### config.mk
export PLATFORM = asap7
export DESIGN_NAME = pipe_stage_reg
export DESIGN_NICKNAME = d
export VERILOG_FILES = /design/src/rtl/pipe_pkg.sv /design/src/rtl/sat_counter.sv /design/src/rtl/pipe_stage_reg.sv
export SDC_FILE = /design/constraint.sdc
export NUM_CORES = 1
export LEC_CHECK = 0
export ABC_AREA = 1
export BUFFER_PORTS_ARGS = -buffer_cell BUFx2_ASAP7_75t_R
export CORE_MARGIN = 1
export CORE_UTILIZATION = 51
export CORNER = TC
export DETAILED_ROUTE_END_ITERATION = 10
export PLACE_DENSITY = 0.82
export SYNTH_ARGS = -nofsm -noshare
export SYNTH_HDL_FRONTEND = slang
export SYNTH_SLANG_ARGS = --single-unit
### constraint.sdc
# times in ps, capacitances in fF
create_clock -name clk -period 490 [get_ports clk]
set_input_delay 24.5 -clock clk [delete_from_list [all_inputs] [get_ports clk]]
set_output_delay 24.5 -clock clk [all_outputs]
set_load 2 [all_outputs]
### src/rtl/pipe_pkg.sv
// rtl/pipe_pkg.sv - shared types and constants for pipeline stage registers
package pipe_pkg;

    // Occupancy of a stage register when the skid entry is built in.
    typedef enum logic [1:0] {
        EMPTY = 2'd0,
        ONE   = 2'd1,
        TWO   = 2'd2
    } pipe_state_e;

    // A bubble is an all-zero control bundle; replicate this bit to CTRL_W.
    localparam logic CTRL_BUBBLE = 1'b0;

    // EX/MEM control bundle, packed to 16 bits to match the default CTRL_W.
    typedef struct packed {
        logic [3:0] rsvd;
        logic       reg_we;
        logic       mem_we;
        logic [1:0] wd_sel;
        logic [2:0] sl_type;
        logic [4:0] rd;
    } ex_mem_ctrl_t;

    // MEM/WB control bundle, packed to 16 bits.
    typedef struct packed {
        logic [7:0] rsvd;
        logic       reg_we;
        logic [1:0] wd_sel;
        logic [4:0] rd;
    } mem_wb_ctrl_t;

endpackage

### src/rtl/sat_counter.sv
// rtl/sat_counter.sv - saturating up-counter with increment enable
//
// Ports:
//   clk  - clock, rising edge
//   rst  - asynchronous active-high reset, clears the count
//   inc  - increment by one this cycle
//   cnt  - current count; sticks at all-ones
module sat_counter #(
    parameter int WIDTH = 16
) (
    input  logic             clk,
    input  logic             rst,
    input  logic             inc,
    output logic [WIDTH-1:0] cnt
);

    always_ff @(posedge clk or posedge rst) begin
        if (rst) begin
            cnt <= '0;
        end else if (inc && (cnt != '1)) begin
            cnt <= cnt + WIDTH'(1);
        end
    end

endmodule

### src/rtl/pipe_stage_reg.sv
// rtl/pipe_stage_reg.sv - valid/ready pipeline stage register with flush and stall counter
//
// Optional skid entry enabled by defining PIPE_STAGE_SKID_EN.
//
// Ports:
//   clk, rst             - clock and asynchronous active-high reset
//   in_valid / in_ready  - upstream handshake
//   in_ctrl / in_data    - upstream control bundle and payload
//   out_valid / out_ready- downstream handshake
//   out_ctrl / out_data  - registered control (zero when not valid) and payload
//   flush                - discard stored and incoming beats
//   stall_cnt            - saturating count of cycles stalled by downstream
module pipe_stage_reg
    import pipe_pkg::*;
#(
    parameter int CTRL_W      = 16,
    parameter int DATA_W      = 96,
    parameter int STALL_CNT_W = 16
) (
    input  logic                   clk,
    input  logic                   rst,
    input  logic                   in_valid,
    output logic                   in_ready,
    input  logic [CTRL_W-1:0]      in_ctrl,
    input  logic [DATA_W-1:0]      in_data,
    output logic                   out_valid,
    input  logic                   out_ready,
    output logic [CTRL_W-1:0]      out_ctrl,
    output logic [DATA_W-1:0]      out_data,
    input  logic                   flush,
    output logic [STALL_CNT_W-1:0] stall_cnt
);

    localparam logic [CTRL_W-1:0] BUBBLE = {CTRL_W{CTRL_BUBBLE}};

    logic xfer_in;
    logic xfer_out;

    assign xfer_in  = in_valid && in_ready;
    assign xfer_out = out_valid && out_ready;

    // Flush cycles still count as stalled if downstream is not ready.
    sat_counter #(
        .WIDTH (STALL_CNT_W)
    ) u_stall_cnt (
        .clk (clk),
        .rst (rst),
        .inc (out_valid && !out_ready),
        .cnt (stall_cnt)
    );

`ifdef PIPE_STAGE_SKID_EN

    pipe_state_e         state_q;
    pipe_state_e         state_d;
    logic [CTRL_W-1:0]   skid_ctrl;
    logic [DATA_W-1:0]   skid_data;

    // Both derive from the state register only, so out_ready never
    // reaches in_ready combinationally.
    assign in_ready  = (state_q != TWO);
    assign out_valid = (state_q != EMPTY);

    always_ff @(posedge clk or posedge rst) begin
        if (rst) begin
            state_q <= EMPTY;
        end else begin
            state_q <= state_d;
        end
    end

    always_comb begin
        state_d = state_q;
        if (flush) begin
            state_d = EMPTY;
        end else begin
            case (state_q)
                EMPTY: if (xfer_in) state_d = ONE;
                ONE: begin
                    if (xfer_in && !xfer_out) begin
                        state_d = TWO;
                    end else if (!xfer_in && xfer_out) begin
                        state_d = EMPTY;
                    end
                end
                TWO:     if (xfer_out) state_d = ONE;
                default: state_d = EMPTY;
            endcase
        end
    end

    always_ff @(posedge clk or posedge rst) begin
        if (rst) begin
            out_ctrl  <= '0;
            out_data  <= '0;
            skid_ctrl <= '0;
            skid_data <= '0;
        end else if (flush) begin
            out_ctrl  <= BUBBLE;
            skid_ctrl <= BUBBLE;
        end else begin
            case (state_q)
                EMPTY: begin
                    if (xfer_in) begin
                        out_ctrl <= in_ctrl;
                        out_data <= in_data;
                    end
                end
                ONE: begin
                    if (xfer_in && xfer_out) begin
                        out_ctrl <= in_ctrl;
                        out_data <= in_data;
                    end else if (xfer_in) begin
                        skid_ctrl <= in_ctrl;
                        skid_data <= in_data;
                    end else if (xfer_out) begin
                        out_ctrl <= BUBBLE;
                    end
                end
                TWO: begin
                    // Older beat leaves; the skid beat becomes the head.
                    if (xfer_out) begin
                        out_ctrl  <= skid_ctrl;
                        out_data  <= skid_data;
                        skid_ctrl <= BUBBLE;
                    end
                end
                default: out_ctrl <= BUBBLE;
            endcase
        end
    end

`else

    assign in_ready = !out_valid || out_ready;

    always_ff @(posedge clk or posedge rst) begin
        if (rst) begin
            out_valid <= 1'b0;
            out_ctrl  <= '0;
            out_data  <= '0;
        end else if (flush) begin
            // Upstream still sees its beat consumed; it is dropped here.
            out_valid <= 1'b0;
            out_ctrl  <= BUBBLE;
        end else if (xfer_in) begin
            out_valid <= 1'b1;
            out_ctrl  <= in_ctrl;
            out_data  <= in_data;
        end else if (xfer_out) begin
            out_valid <= 1'b0;
            out_ctrl  <= BUBBLE;
        end
    end

`endif

endmodule

Yosys cells after proc, flatten, opt, wreduce, memory -nomap -nowiden
Cells that the tools add are included.

Output and inout bits: 130. Bits of input ports: 117. Logic and storage cells: 22. Flip-flop bits (word level): 129.

Bitwise gates (word level): 1. Muxes and demuxes: 6. Reductions and logical operators: 9. $add $sub $neg: 1. Eq/ne operators: 1.

Operators with widths (number): 16-bit 2-to-1 mux (3); 16-bit by 1-bit adder with 16-bit output (second input constant) (1); 16-bit != test (second input constant) (1); 1-bit logical AND (4); 1-bit 2-to-1 mux (3); 3-bit nonzero test (1); 1-bit logical NOT (2); 2-bit AND reduction (1); 1-bit logical OR (1); 1-bit NOT (1).

Depth between registers and ports, before layout
Gate-level depths: netlist (run 1).

Depth after elaboration: 5. Depth in mapped cells: 7. Depth with buffers taken out: 7.

Hierarchy
Synthesis (run 1) repeated with hierarchy kept, for this count alone.

Cell total of the unflattened synthesis: 822. Area total of the unflattened synthesis: 106.113 um^2.

Modules (own cells, without submodules): pipe_stage_reg (seq. area each 42.836 um^2, area an instance 89.084 um^2, cells an instance 699, instances 1); sat_counter (seq. area each 6.065 um^2, area an instance 17.029 um^2, cells an instance 123, instances 1).

Worst setup path after synthesis (run 1)
Ideal clock, no wire load.

Path type: reg2reg. From: reg u_stall_cnt.cnt[1]. To: reg u_stall_cnt.cnt[7]. Arrival: 248.2 ps. Stages on the path, launching flop included: 7. Period minus slack after synthesis: 267.2 ps. Setup time: 18.9 ps. Buffers on the path: 0. Data required time: 471.1 ps. Path slack: 222.8 ps. Cell sequence: DFFASRHQNx1 > NOR2x2 > NAND2x2 > NOR2x2 > NAND2x1 > NAND2x1 > XOR2x2.

Longest elaborated chain between the ends: 2. Elaborated cells between the ends (all ways): 3. Those cells by class: add/sub: 1; eq/ne: 1; reduce/logical: 1.

Ends and longest elaborated chain: start: declaration (line sat_counter.sv:14) `output logic [WIDTH-1:0] cnt`; start signal: assignment (line sat_counter.sv:21) `cnt <= cnt + WIDTH'(1);`; parallel branches: the longest is 2 deep, another holds 16-bit by 1-bit adder with 16-bit output.

Parallel ways; which one is timed is not known. A chain may end at the register's enable or synchronous reset.

Worst setup path in the final report (run 1)
From: reg out_valid. To: reg out_data[75].

Longest elaborated chain between the ends: 4.

Ends and longest elaborated chain: start: declaration (line pipe_stage_reg.sv:26) `output logic out_valid,`; start signal: assignment (line pipe_stage_reg.sv:139) `out_valid <= 1'b0;`; start signal: assignment (line pipe_stage_reg.sv:144) `out_valid <= 1'b0;`; start signal: assignment (line pipe_stage_reg.sv:147) `out_valid <= 1'b1;`; 1-bit logical NOT (line pipe_stage_reg.sv:135) `assign in_ready = !out_valid || out_ready;`; 1-bit logical OR (line pipe_stage_reg.sv:135); 1-bit logical AND (line pipe_stage_reg.sv:39) `assign xfer_in = in_valid && in_ready;`; 2-bit AND reduction (no source line); end signal: assignment (line pipe_stage_reg.sv:149) `out_data <= in_data;`; end: declaration (line pipe_stage_reg.sv:29) `output logic [DATA_W-1:0] out_data,`.

No other way between the ends.

==> results of run 1 <==
==> through the flow <==
| step | cells | power [mW] | hold slack, ps | utilization (%) | area (um^2) |
|---|---|---|---|---|---|
| floorplan | 714 | 0.518 | 30.9 | - | 91.4 |
| detailed placement | 1036 | 0.604 | 47.8 | 67.7 | 111 |
| global route | 1409 | 1.03 | 7.58 | 85.8 | 141 |
| CTS | 1284 | 0.952 | -39.1 | 80.3 | 131 |
| global placement | 1036 | 0.601 | 47.5 | 67.7 | 111 |
| finish | 1409 | 1.01 | 10.8 | 85.8 | 141 |
==> what timing repair did <==
action / in CTS / in global routing
hold buffers: 216 / 125
hold endpoints to repair: 186 / 80
endpoints found under the setup margin: 0 / 0
==> sequential cells by signal, indices dropped and copies added, names as in the netlist <==
register,count
out_ctrl,16
out_data,96
out_valid,1
u_stall_cnt.cnt,16
==> cells in the final DEF, fill, tap and decap left out, types with 8 or more instances in the layout <==
cell and instances:
AO21x1 97, NOR2x1 117, DFFASRHQNx1 129, TIEHIx1 129, INVx1 129, XOR2x2 9, AO22x2 10, OAI21x1 8
BUFx2 589, NAND2x1 23, BUFx10 19
==> cell families after synthesis <==
kind of cell	Yosys count	synth area share [%]
other cells	1	0.0510
xor+xnor	9	1.68
flops	129	57.0
buf+inv	159	9.40
simple gates	159	17.2
compound gates	129	14.7
==> report_power, final <==
part	switching (mW)	internal, mW	total (mW)	leakage [nW]
sequential	0.0456	0.310	0.355	21.6
combinational	0.163	0.173	0.336	69.9
clock	0.140	0.174	0.314	6.91
==> worst min-delay path, cell delays in order <==
cell and delay [ps]:
BUFx2 15, BUFx2 19, INVx3 79
==> layer usage <==
metal,up-vias,share of wire [%],global-route usage [%]
M7,-,0.070,0
M6,2,0.035,0
M5,2,4.6,4.36
M4,153,15,6.17
M3,870,52,24.3
M2,4516,29,25.9
M1,3067,-,-
==> Yosys cell counts (all sizes together) <==
master     count  area, um^2
AO22          16        2.25
NOR2         121        10.8
NOR3           2       0.321
OR3            2       0.175
AOI21          6       0.700
NAND2         24        2.16
XOR2           9        1.44
OA21           2       0.204
NAND3          4       0.642
DFFASRHQN    129        48.9
AND2           4       0.350
AO21          97        8.49
TIEHI          1      0.0437
AND3           2       0.292
OAI21          8       0.933
INV          135        6.02
BUF           24        2.04
==> worst max path at each step <==
stage,startpoint,end,slack (ps),cells past startpoint
2_1_floorplan,rst,out_ctrl[0]$_DFFE_PP0P_,118,1
3_3_place_gp,out_valid$_DFFE_PP0P_,out_data[51]$_DFFE_PP0P_,176,6
3_5_place_dp,out_valid$_DFFE_PP0P_,out_data[52]$_DFFE_PP0P_,169,6
4_1_cts,out_valid$_DFFE_PP0P_,out_data[56]$_DFFE_PP0P_,147,7
5_1_grt,out_valid$_DFFE_PP0P_,out_data[59]$_DFFE_PP0P_,120,7
6_report,out_valid$_DFFE_PP0P_,out_data[75]$_DFFE_PP0P_,122,7
==> final cells by class <==
| type | count | area, um^2 |
|---|---|---|
| clock buffer | 21 | 3.92 |
| clock inverter | 11 | 0.962 |
| fill | 544 | 23.2 |
| inverter | 135 | 6.05 |
| multi-input combinational | 297 | 28.8 |
| sequential | 129 | 48.9 |
| tap | 94 | 2.74 |
| tie | 129 | 5.64 |
| timing repair buffer | 593 | 43.6 |
==> impl_metrics.tcl, run 1 <==
set metrics [dict create \
    track_usage_pct 12.3 \
    critPathMaxFanout 66 \
    path_delay_family "simple AND/OR/NAND/NOR gates" \
    syn_inst 586 \
    synth-seq-area-share_pct 57.0 \
    grt.overflow.total 0 \
    wl_m4_um 415 \
    worstRegToRegCells 7 \
    setup_violations 0 \
    cp-end-kind "flop" \
    tritoncts "done" \
    clock_sinks 129 \
    worstPathArrival_ps 444 \
    cpMaxStageDelayCell "AND3x4" \
    status "finished clean" \
    skew_ps 5.66 \
    clk_latency_ps 84 \
    grt_pass1_vias 7192 \
    fin_nets 1419 \
    first_iter_violations 227 \
    routed_wirelength_mm 2.85 \
    die-area_um2 224 \
    cts_root_buf "BUFx4" \
    dr_wl_m3_mm 1.47 \
    drive_above_1_share_pct 50.3 \
    maxCapViolations 0 \
    netlist_area_um2 85.8 \
    path_cells "NOR2x2, INVx3, AND3x4, BUFx10, NOR2x1, AO21x1, BUFx2" \
    fmax_mhz 2720 \
    hold_viol 0 \
    hpwlAfterDp_mm 1.43 \
    post-cts-setup-buffers 0 \
    rsz0062_at_grt "no" \
    remaining_drc_errors 0 \
    drt-pass1-iter-count 4 \
    clock_path_buffers 2 \
    setup_slack_ps 122 \
    synthDistinctLibCells 26 \
    worst_pin_slew_ps 230 \
    slew_headroom_pct 28.1 \
    rrSetupSlack_ps 122 \
    synth-seq-cells 129 \
    cellLeakagePower_nw 98.4 \
    rows 47 \
    ir_worst_vdd_mv 3.44 \
    htree_levels 4 \
    critPathBufInv 3 \
    gp_congestion 0.583 \
    numCtsBuffers 17 \
    core-area_um2 164 \
    ys_warn_count 1 \
    slowest_delay_ps 73 \
    cp-start-kind "flop" \
    initial_core_util_pct 52.4 \
    die_w_um 15.0 \
    hold_class "primary input to async pin" \
    wl_per_cell_um 2.02 \
    io_pins 247 \
    fin_crit_ps 368 \
    diodes 0 \
    antenna_left 0 \
    die_h_um 15.0 \
    crit_type "flop to flop" \
    grt_max_degree 74 \
    dp_slack_ps 169 \
    worst_r2r_endpoint "out_data[75]$_DFFE_PP0P_" \
    final.setup.tns_ps 0 \
    grt_pass1_wl_mm 3.54 \
    io_buffers 246 \
    drt-m2-wl_um 826 \
    vias 8610 \
    fin_crit_sh_pct 75.1 \
    pwr_density_cell_nw_per_um2 7150 \
    avgViaCountPerCell 6.11 \
    path_clk_slew_ps 16 \
    syn-mean-instance-area_um2 0.146 \
    postCtsResizedCells 0 \
    drv_slew 0 \
    crit_required_ps 566 \
    reg2reg_from "out_valid$_DFFE_PP0P_" \
    syn_to_final_growth_pct 63.9 \
]
(Power assumes the default switching activity.)
==> run 2, diff against run 1 <==
clock period = 380 ps   (was 490 ps; I/O delays follow)
==> run 2 against run 1 <==
Design area increased by 1.4%. Non-clock buffer count increased by 21. Largest power group unchanged. Setup slack got worse by 91 ps.
==> impl_metrics.tcl, run 2 (synthesized netlist as in run 1, its figures left out) <==
set metrics [dict create \
    cp-end-kind "flop" \
    core-area_um2 164 \
    path_delay_family "simple AND/OR/NAND/NOR gates" \
    vias 8594 \
    wl_m4_um 395 \
    final_cell_mix "BUFx2, INVx1, DFFASRHQNx1, TIEHIx1, NOR2x1" \
    fin_area_um2 143 \
    routed_wirelength_mm 2.79 \
    grt_pass1_vias 7163 \
    grt_max_degree 72 \
    pwr_density_cell_nw_per_um2 9160 \
    avgViaCountPerCell 6.01 \
    wl_per_cell_um 1.95 \
    clk_latency_ps 88 \
    die_w_um 15.0 \
    grt_pass1_wl_mm 3.64 \
    reg_top3 "out_data x96, out_ctrl x16, u_stall_cnt.cnt x16" \
    tritoncts "done" \
    top_layer_used "M5" \
    crit_required_ps 456 \
    diodes 0 \
    drt-m2-wl_um 806 \
    worst_pin_slew_ps 191 \
    setup_violations 0 \
    path_cells "NOR2x2, INVx3, AND3x4, BUFx24, NOR2x1, AO21x1, BUFx2" \
    skew_ps 9.35 \
    numCtsBuffers 17 \
    reg2reg_from "out_valid$_DFFE_PP0P_" \
    path_clk_slew_ps 16 \
    maxCapViolations 0 \
    drv_slew 0 \
    dr_wl_m3_mm 1.46 \
    cp-start-kind "flop" \
    largest_register_ffs 96 \
    mostFrequentLayoutCell "BUFx2" \
    hold_viol 0 \
    worst_hold_slack_ps 0.737 \
    io_buffers 246 \
    track_usage_pct 12.8 \
    worstPathArrival_ps 426 \
    rrSetupSlack_ps 31 \
    cts_root_buf "BUFx4" \
    crit_type "flop to flop" \
    final.setup.tns_ps 0 \
    fmax_mhz 2860 \
    slew_headroom_pct 40.3 \
    cellLeakagePower_nw 101 \
    first_iter_violations 207 \
    remaining_drc_errors 0 \
    rsz0062_at_grt "no" \
    antenna_left 0 \
    initial_core_util_pct 52.4 \
    regMostFlops "out_data" \
    hpwlAfterDp_mm 1.44 \
    status "finished clean" \
    worst_r2r_endpoint "out_data[82]$_DFFE_PP0P_" \
    worstRegToRegCells 7 \
    cpMaxStageDelayCell "DFFASRHQNx1" \
    hold_class "primary input to async pin" \
    drive_above_1_share_pct 51.1 \
    rows 47 \
    slowest_delay_ps 72 \
    drt-pass1-iter-count 4 \
    critPathBufInv 3 \
    clock_path_buffers 2 \
    syn_to_final_growth_pct 66.3 \
    clock_sinks 129 \
    fin_crit_ps 349 \
    critPathMaxFanout 71 \
    dpl_cell_area_um2 111 \
    gp_congestion 0.575 \
    die-area_um2 224 \
    fin_crit_sh_pct 91.9 \
    ir_worst_vdd_mv 3.45 \
    grt.overflow.total 0 \
    io_pins 247 \
    fin_nets 1440 \
    htree_levels 4 \
    die_h_um 15.0 \
    post-cts-setup-buffers 0 \
]
-- run 2: changes by cell type in the layout (fill, tap and decap cells not counted), sizes merged --
cell	change
BUF	+21
-- run 2: metal layers --
layer,vias to the layer above,GRT usage (%)
M6,0,0
M4,136,5.64
M7,-,0
M5,0,4.91
M3,879,25.6
M1,3109,-
M2,4470,26.7
-- run 2: final cells by class --
class | instances | area (um^2)
fill | 520 | 21.2
clock inverter | 11 | 0.933
tie | 129 | 5.64
tap | 94 | 2.74
clock buffer | 21 | 4.13
sequential | 129 | 48.9
timing repair buffer | 614 | 45.4
inverter | 135 | 6.05
multi-input combinational | 297 | 28.8
-- run 2: worst max path at each step --
stage | startpoint | slack (ps) | cells past startpoint | end
6_report | out_valid$_DFFE_PP0P_ | 31 | 7 | out_data[82]$_DFFE_PP0P_
5_1_grt | out_valid$_DFFE_PP0P_ | 41 | 7 | out_data[82]$_DFFE_PP0P_
4_1_cts | out_valid$_DFFE_PP0P_ | 71 | 7 | out_data[16]$_DFFE_PP0P_
3_5_place_dp | out_valid$_DFFE_PP0P_ | 90 | 5 | out_data[6]$_DFFE_PP0P_
3_3_place_gp | out_valid$_DFFE_PP0P_ | 95 | 6 | out_data[23]$_DFFE_PP0P_
2_1_floorplan | rst | 14 | 1 | out_ctrl[0]$_DFFE_PP0P_
-- run 2: worst reg2reg max path: cells and delay by family, from the launching register on --
kind,cells,stage delay [ps]
DFF,1,72
and+or+nand+nor,3,136
buffers and inverters,3,102
AOI/OAI and AO/OA,1,28
-- run 2: power by group --
group          internal, mW  switching (mW)
clock                 0.236           0.176
combinational         0.226           0.210
sequential            0.399          0.0574
-- run 2: timing repair --
| item | CTS | global route |
|---|---|---|
| endpoints found under the hold margin | 172 | 114 |
| resized for setup | 0 | 0 |
| hold buffers | 216 | 145 |
-- run 2: metrics by stage --
step | util [%] | power [mW] | worst slack (ps) | instances
global placement | 67.9 | 0.777 | 95.0 | 1037
global route | 87.1 | 1.34 | 40.8 | 1430
detailed placement | 67.9 | 0.781 | 90.0 | 1037
finish | 87.1 | 1.31 | 30.8 | 1430
CTS | 80.6 | 1.24 | 70.5 | 1285
floorplan | - | 0.668 | 13.7 | 714
==> run 3, diff against run 2 <==
CORE_ASPECT_RATIO = 1.25   (was unset)
==> run 3 against run 2 <==
Hold slack better by 0.94 ps. Via count is 1.6% lower. Total power is 0.52% higher. Combinational power is 2% lower. Final cell count is 0.49% lower. First-iteration DRC count is 6.8% higher. Critical path type unchanged. Die area is 0.15% higher. Wire length is 2.5% lower. Design area is 0.69% lower.
==> impl_metrics.tcl, run 3 (synthesized netlist as in run 1, its figures left out) <==
set metrics [dict create \
    cp-end-kind "flop" \
    diodes 0 \
    htree_levels 4 \
    p_seq_share_pct 34.7 \
    crit_required_ps 456 \
    slowest_delay_ps 70 \
    remaining_drc_errors 0 \
    hold_viol 0 \
    antenna_left 0 \
    power.total_mw 1.31 \
    crit_type "flop to flop" \
    wl_m4_um 348 \
    grt_pass1_wl_mm 3.59 \
    io_pins 247 \
    drt-m2-wl_um 748 \
    critical_path.startpoint "out_valid$_DFFE_PP0P_" \
    p_sw_share_pct 32.7 \
    hold_class "primary input to async pin" \
    fin_crit_ps 301 \
    path_cells "NOR2x2, INVx3, AND3x4, BUFx3, NOR2x1, AO21x1, BUFx2" \
    io_buffers 246 \
    drt-pass1-iter-count 4 \
    initial_core_util_pct 51.9 \
    setup_violations 0 \
    fin_cells 1423 \
    core-area_um2 165 \
    cp-start-kind "flop" \
    fin_nets 1422 \
    gp_congestion 0.575 \
    grt.overflow.total 0 \
    pwr_density_cell_nw_per_um2 9270 \
    path_clk_slew_ps 15 \
    worstPathArrival_ps 377 \
    globalRoutem3Util_pct 27.6 \
    ctsHoldBuffers 219 \
    grt.busiest_layer "M3" \
    rows 53 \
    dr_wl_m3_mm 1.45 \
    worst_hold_slack_ps 1.68 \
    cellLeakagePower_nw 99.5 \
    fin_util_pct 85.6 \
    rrSetupSlack_ps 79 \
    die_h_um 16.5 \
    drv_slew 0 \
    regMostFlops "out_data" \
    clk_latency_ps 83 \
    mostFrequentLayoutCell "BUFx2" \
    pwr-share-comb_pct 32.8 \
    worstRegToRegCells 7 \
    postCtsResizedCells 0 \
    cpMaxStageDelayCell "DFFASRHQNx1" \
    fin_area_um2 142 \
    ir_worst_vdd_mv 3.91 \
    regArea_um2 48.9 \
    use_m2_pct 24.2 \
    multi_input_area_um2 28.8 \
    reg_top3 "out_data x96, out_ctrl x16, u_stall_cnt.cnt x16" \
    status "finished clean" \
    first_iter_violations 221 \
    dpl_cell_area_um2 111 \
    dpl.cell_count 1050 \
    grt_max_degree 55 \
    syn_to_final_growth_pct 65.1 \
    p_int_mw 0.883 \
    grt_pass1_vias 7376 \
    largest_register_ffs 96 \
    cts_root_buf "BUFx4" \
    vias 8458 \
    tritoncts "done" \
    die-area_um2 224 \
    track_usage_pct 12.8 \
    avgViaCountPerCell 5.94 \
    wl_per_cell_um 1.91 \
    die_w_um 13.6 \
    setup_slack_ps 78.8 \
    critPathMaxFanout 26 \
    clockPowerShare_pct 32.5 \
    fin_crit_sh_pct 79.3 \
    clock_sinks 129 \
    final_cell_mix "BUFx2, INVx1, DFFASRHQNx1, TIEHIx1, NOR2x1" \
    p_sw_mw 0.429 \
    routed_wirelength_mm 2.72 \
    fmax_mhz 3320 \
    numCtsBuffers 17 \
    final.setup.tns_ps 0 \
    drive_above_1_share_pct 50.4 \
    worst_pin_slew_ps 187 \
    m4_usage_pct 4.55 \
    post-cts-setup-buffers 0 \
    maxCapViolations 0 \
    fill_cells 555 \
    reg2reg_from "out_valid$_DFFE_PP0P_" \
    slew_headroom_pct 41.5 \
    dp_slack_ps 98.5 \
    worst_r2r_endpoint "out_data[24]$_DFFE_PP0P_" \
    clock_path_buffers 2 \
    skew_ps 4.56 \
    rsz0062_at_grt "no" \
    hpwlAfterDp_mm 1.47 \
]
run 3: cell count changes in the layout (fill, tap and decap cells not counted):
cell / delta
BUFx10: +1
BUFx2: -18
BUFx24: -1
BUFx6f: +2
BUFx8: +2
INVx4: -6
INVx5: +1
run 3: routing by layer:
| layer | vias to the layer above | share of wire (%) |
|---|---|---|
| M1 | 3072 | - |
| M2 | 4352 | 27 |
| M3 | 858 | 53 |
| M4 | 174 | 13 |
| M5 | 2 | 6.5 |
| M6 | 0 | 0 |
| M7 | - | 0 |
run 3: area by class of cell:
cell class                 count  area share, %
tap                          106           2.18
multi-input combinational    297           20.3
tie                          129           3.98
clock inverter                 6          0.360
timing repair buffer         596           31.0
sequential                   129           34.5
inverter                     135           4.27
clock buffer                  25           3.36
run 3: critical path, delay by kind of cell, from the launching register on:
family | cells | cell delay [ps]
buf+inv | 3 | 93
compound gates | 1 | 26
flops | 1 | 70
simple gates | 3 | 98
run 3: worst max-delay path by stage:
stage	endpoint
3_3_place_gp	u_stall_cnt.cnt[7]$_DFFE_PP0P_
6_report	out_data[24]$_DFFE_PP0P_
3_5_place_dp	u_stall_cnt.cnt[7]$_DFFE_PP0P_
2_1_floorplan	out_ctrl[0]$_DFFE_PP0P_
5_1_grt	out_data[24]$_DFFE_PP0P_
4_1_cts	out_data[34]$_DFFE_PP0P_
run 3: power groups by stage:
stage | Sequential (mW) | Clock [mW] | Combinational [mW]
6_report | 0.456 | 0.426 | 0.430
5_1_grt | 0.459 | 0.439 | 0.447
4_1_cts | 0.452 | 0.424 | 0.381
3_5_place_dp | 0.458 | 0 | 0.322
3_3_place_gp | 0.456 | 0 | 0.319
2_1_floorplan | 0.454 | 0 | 0.214
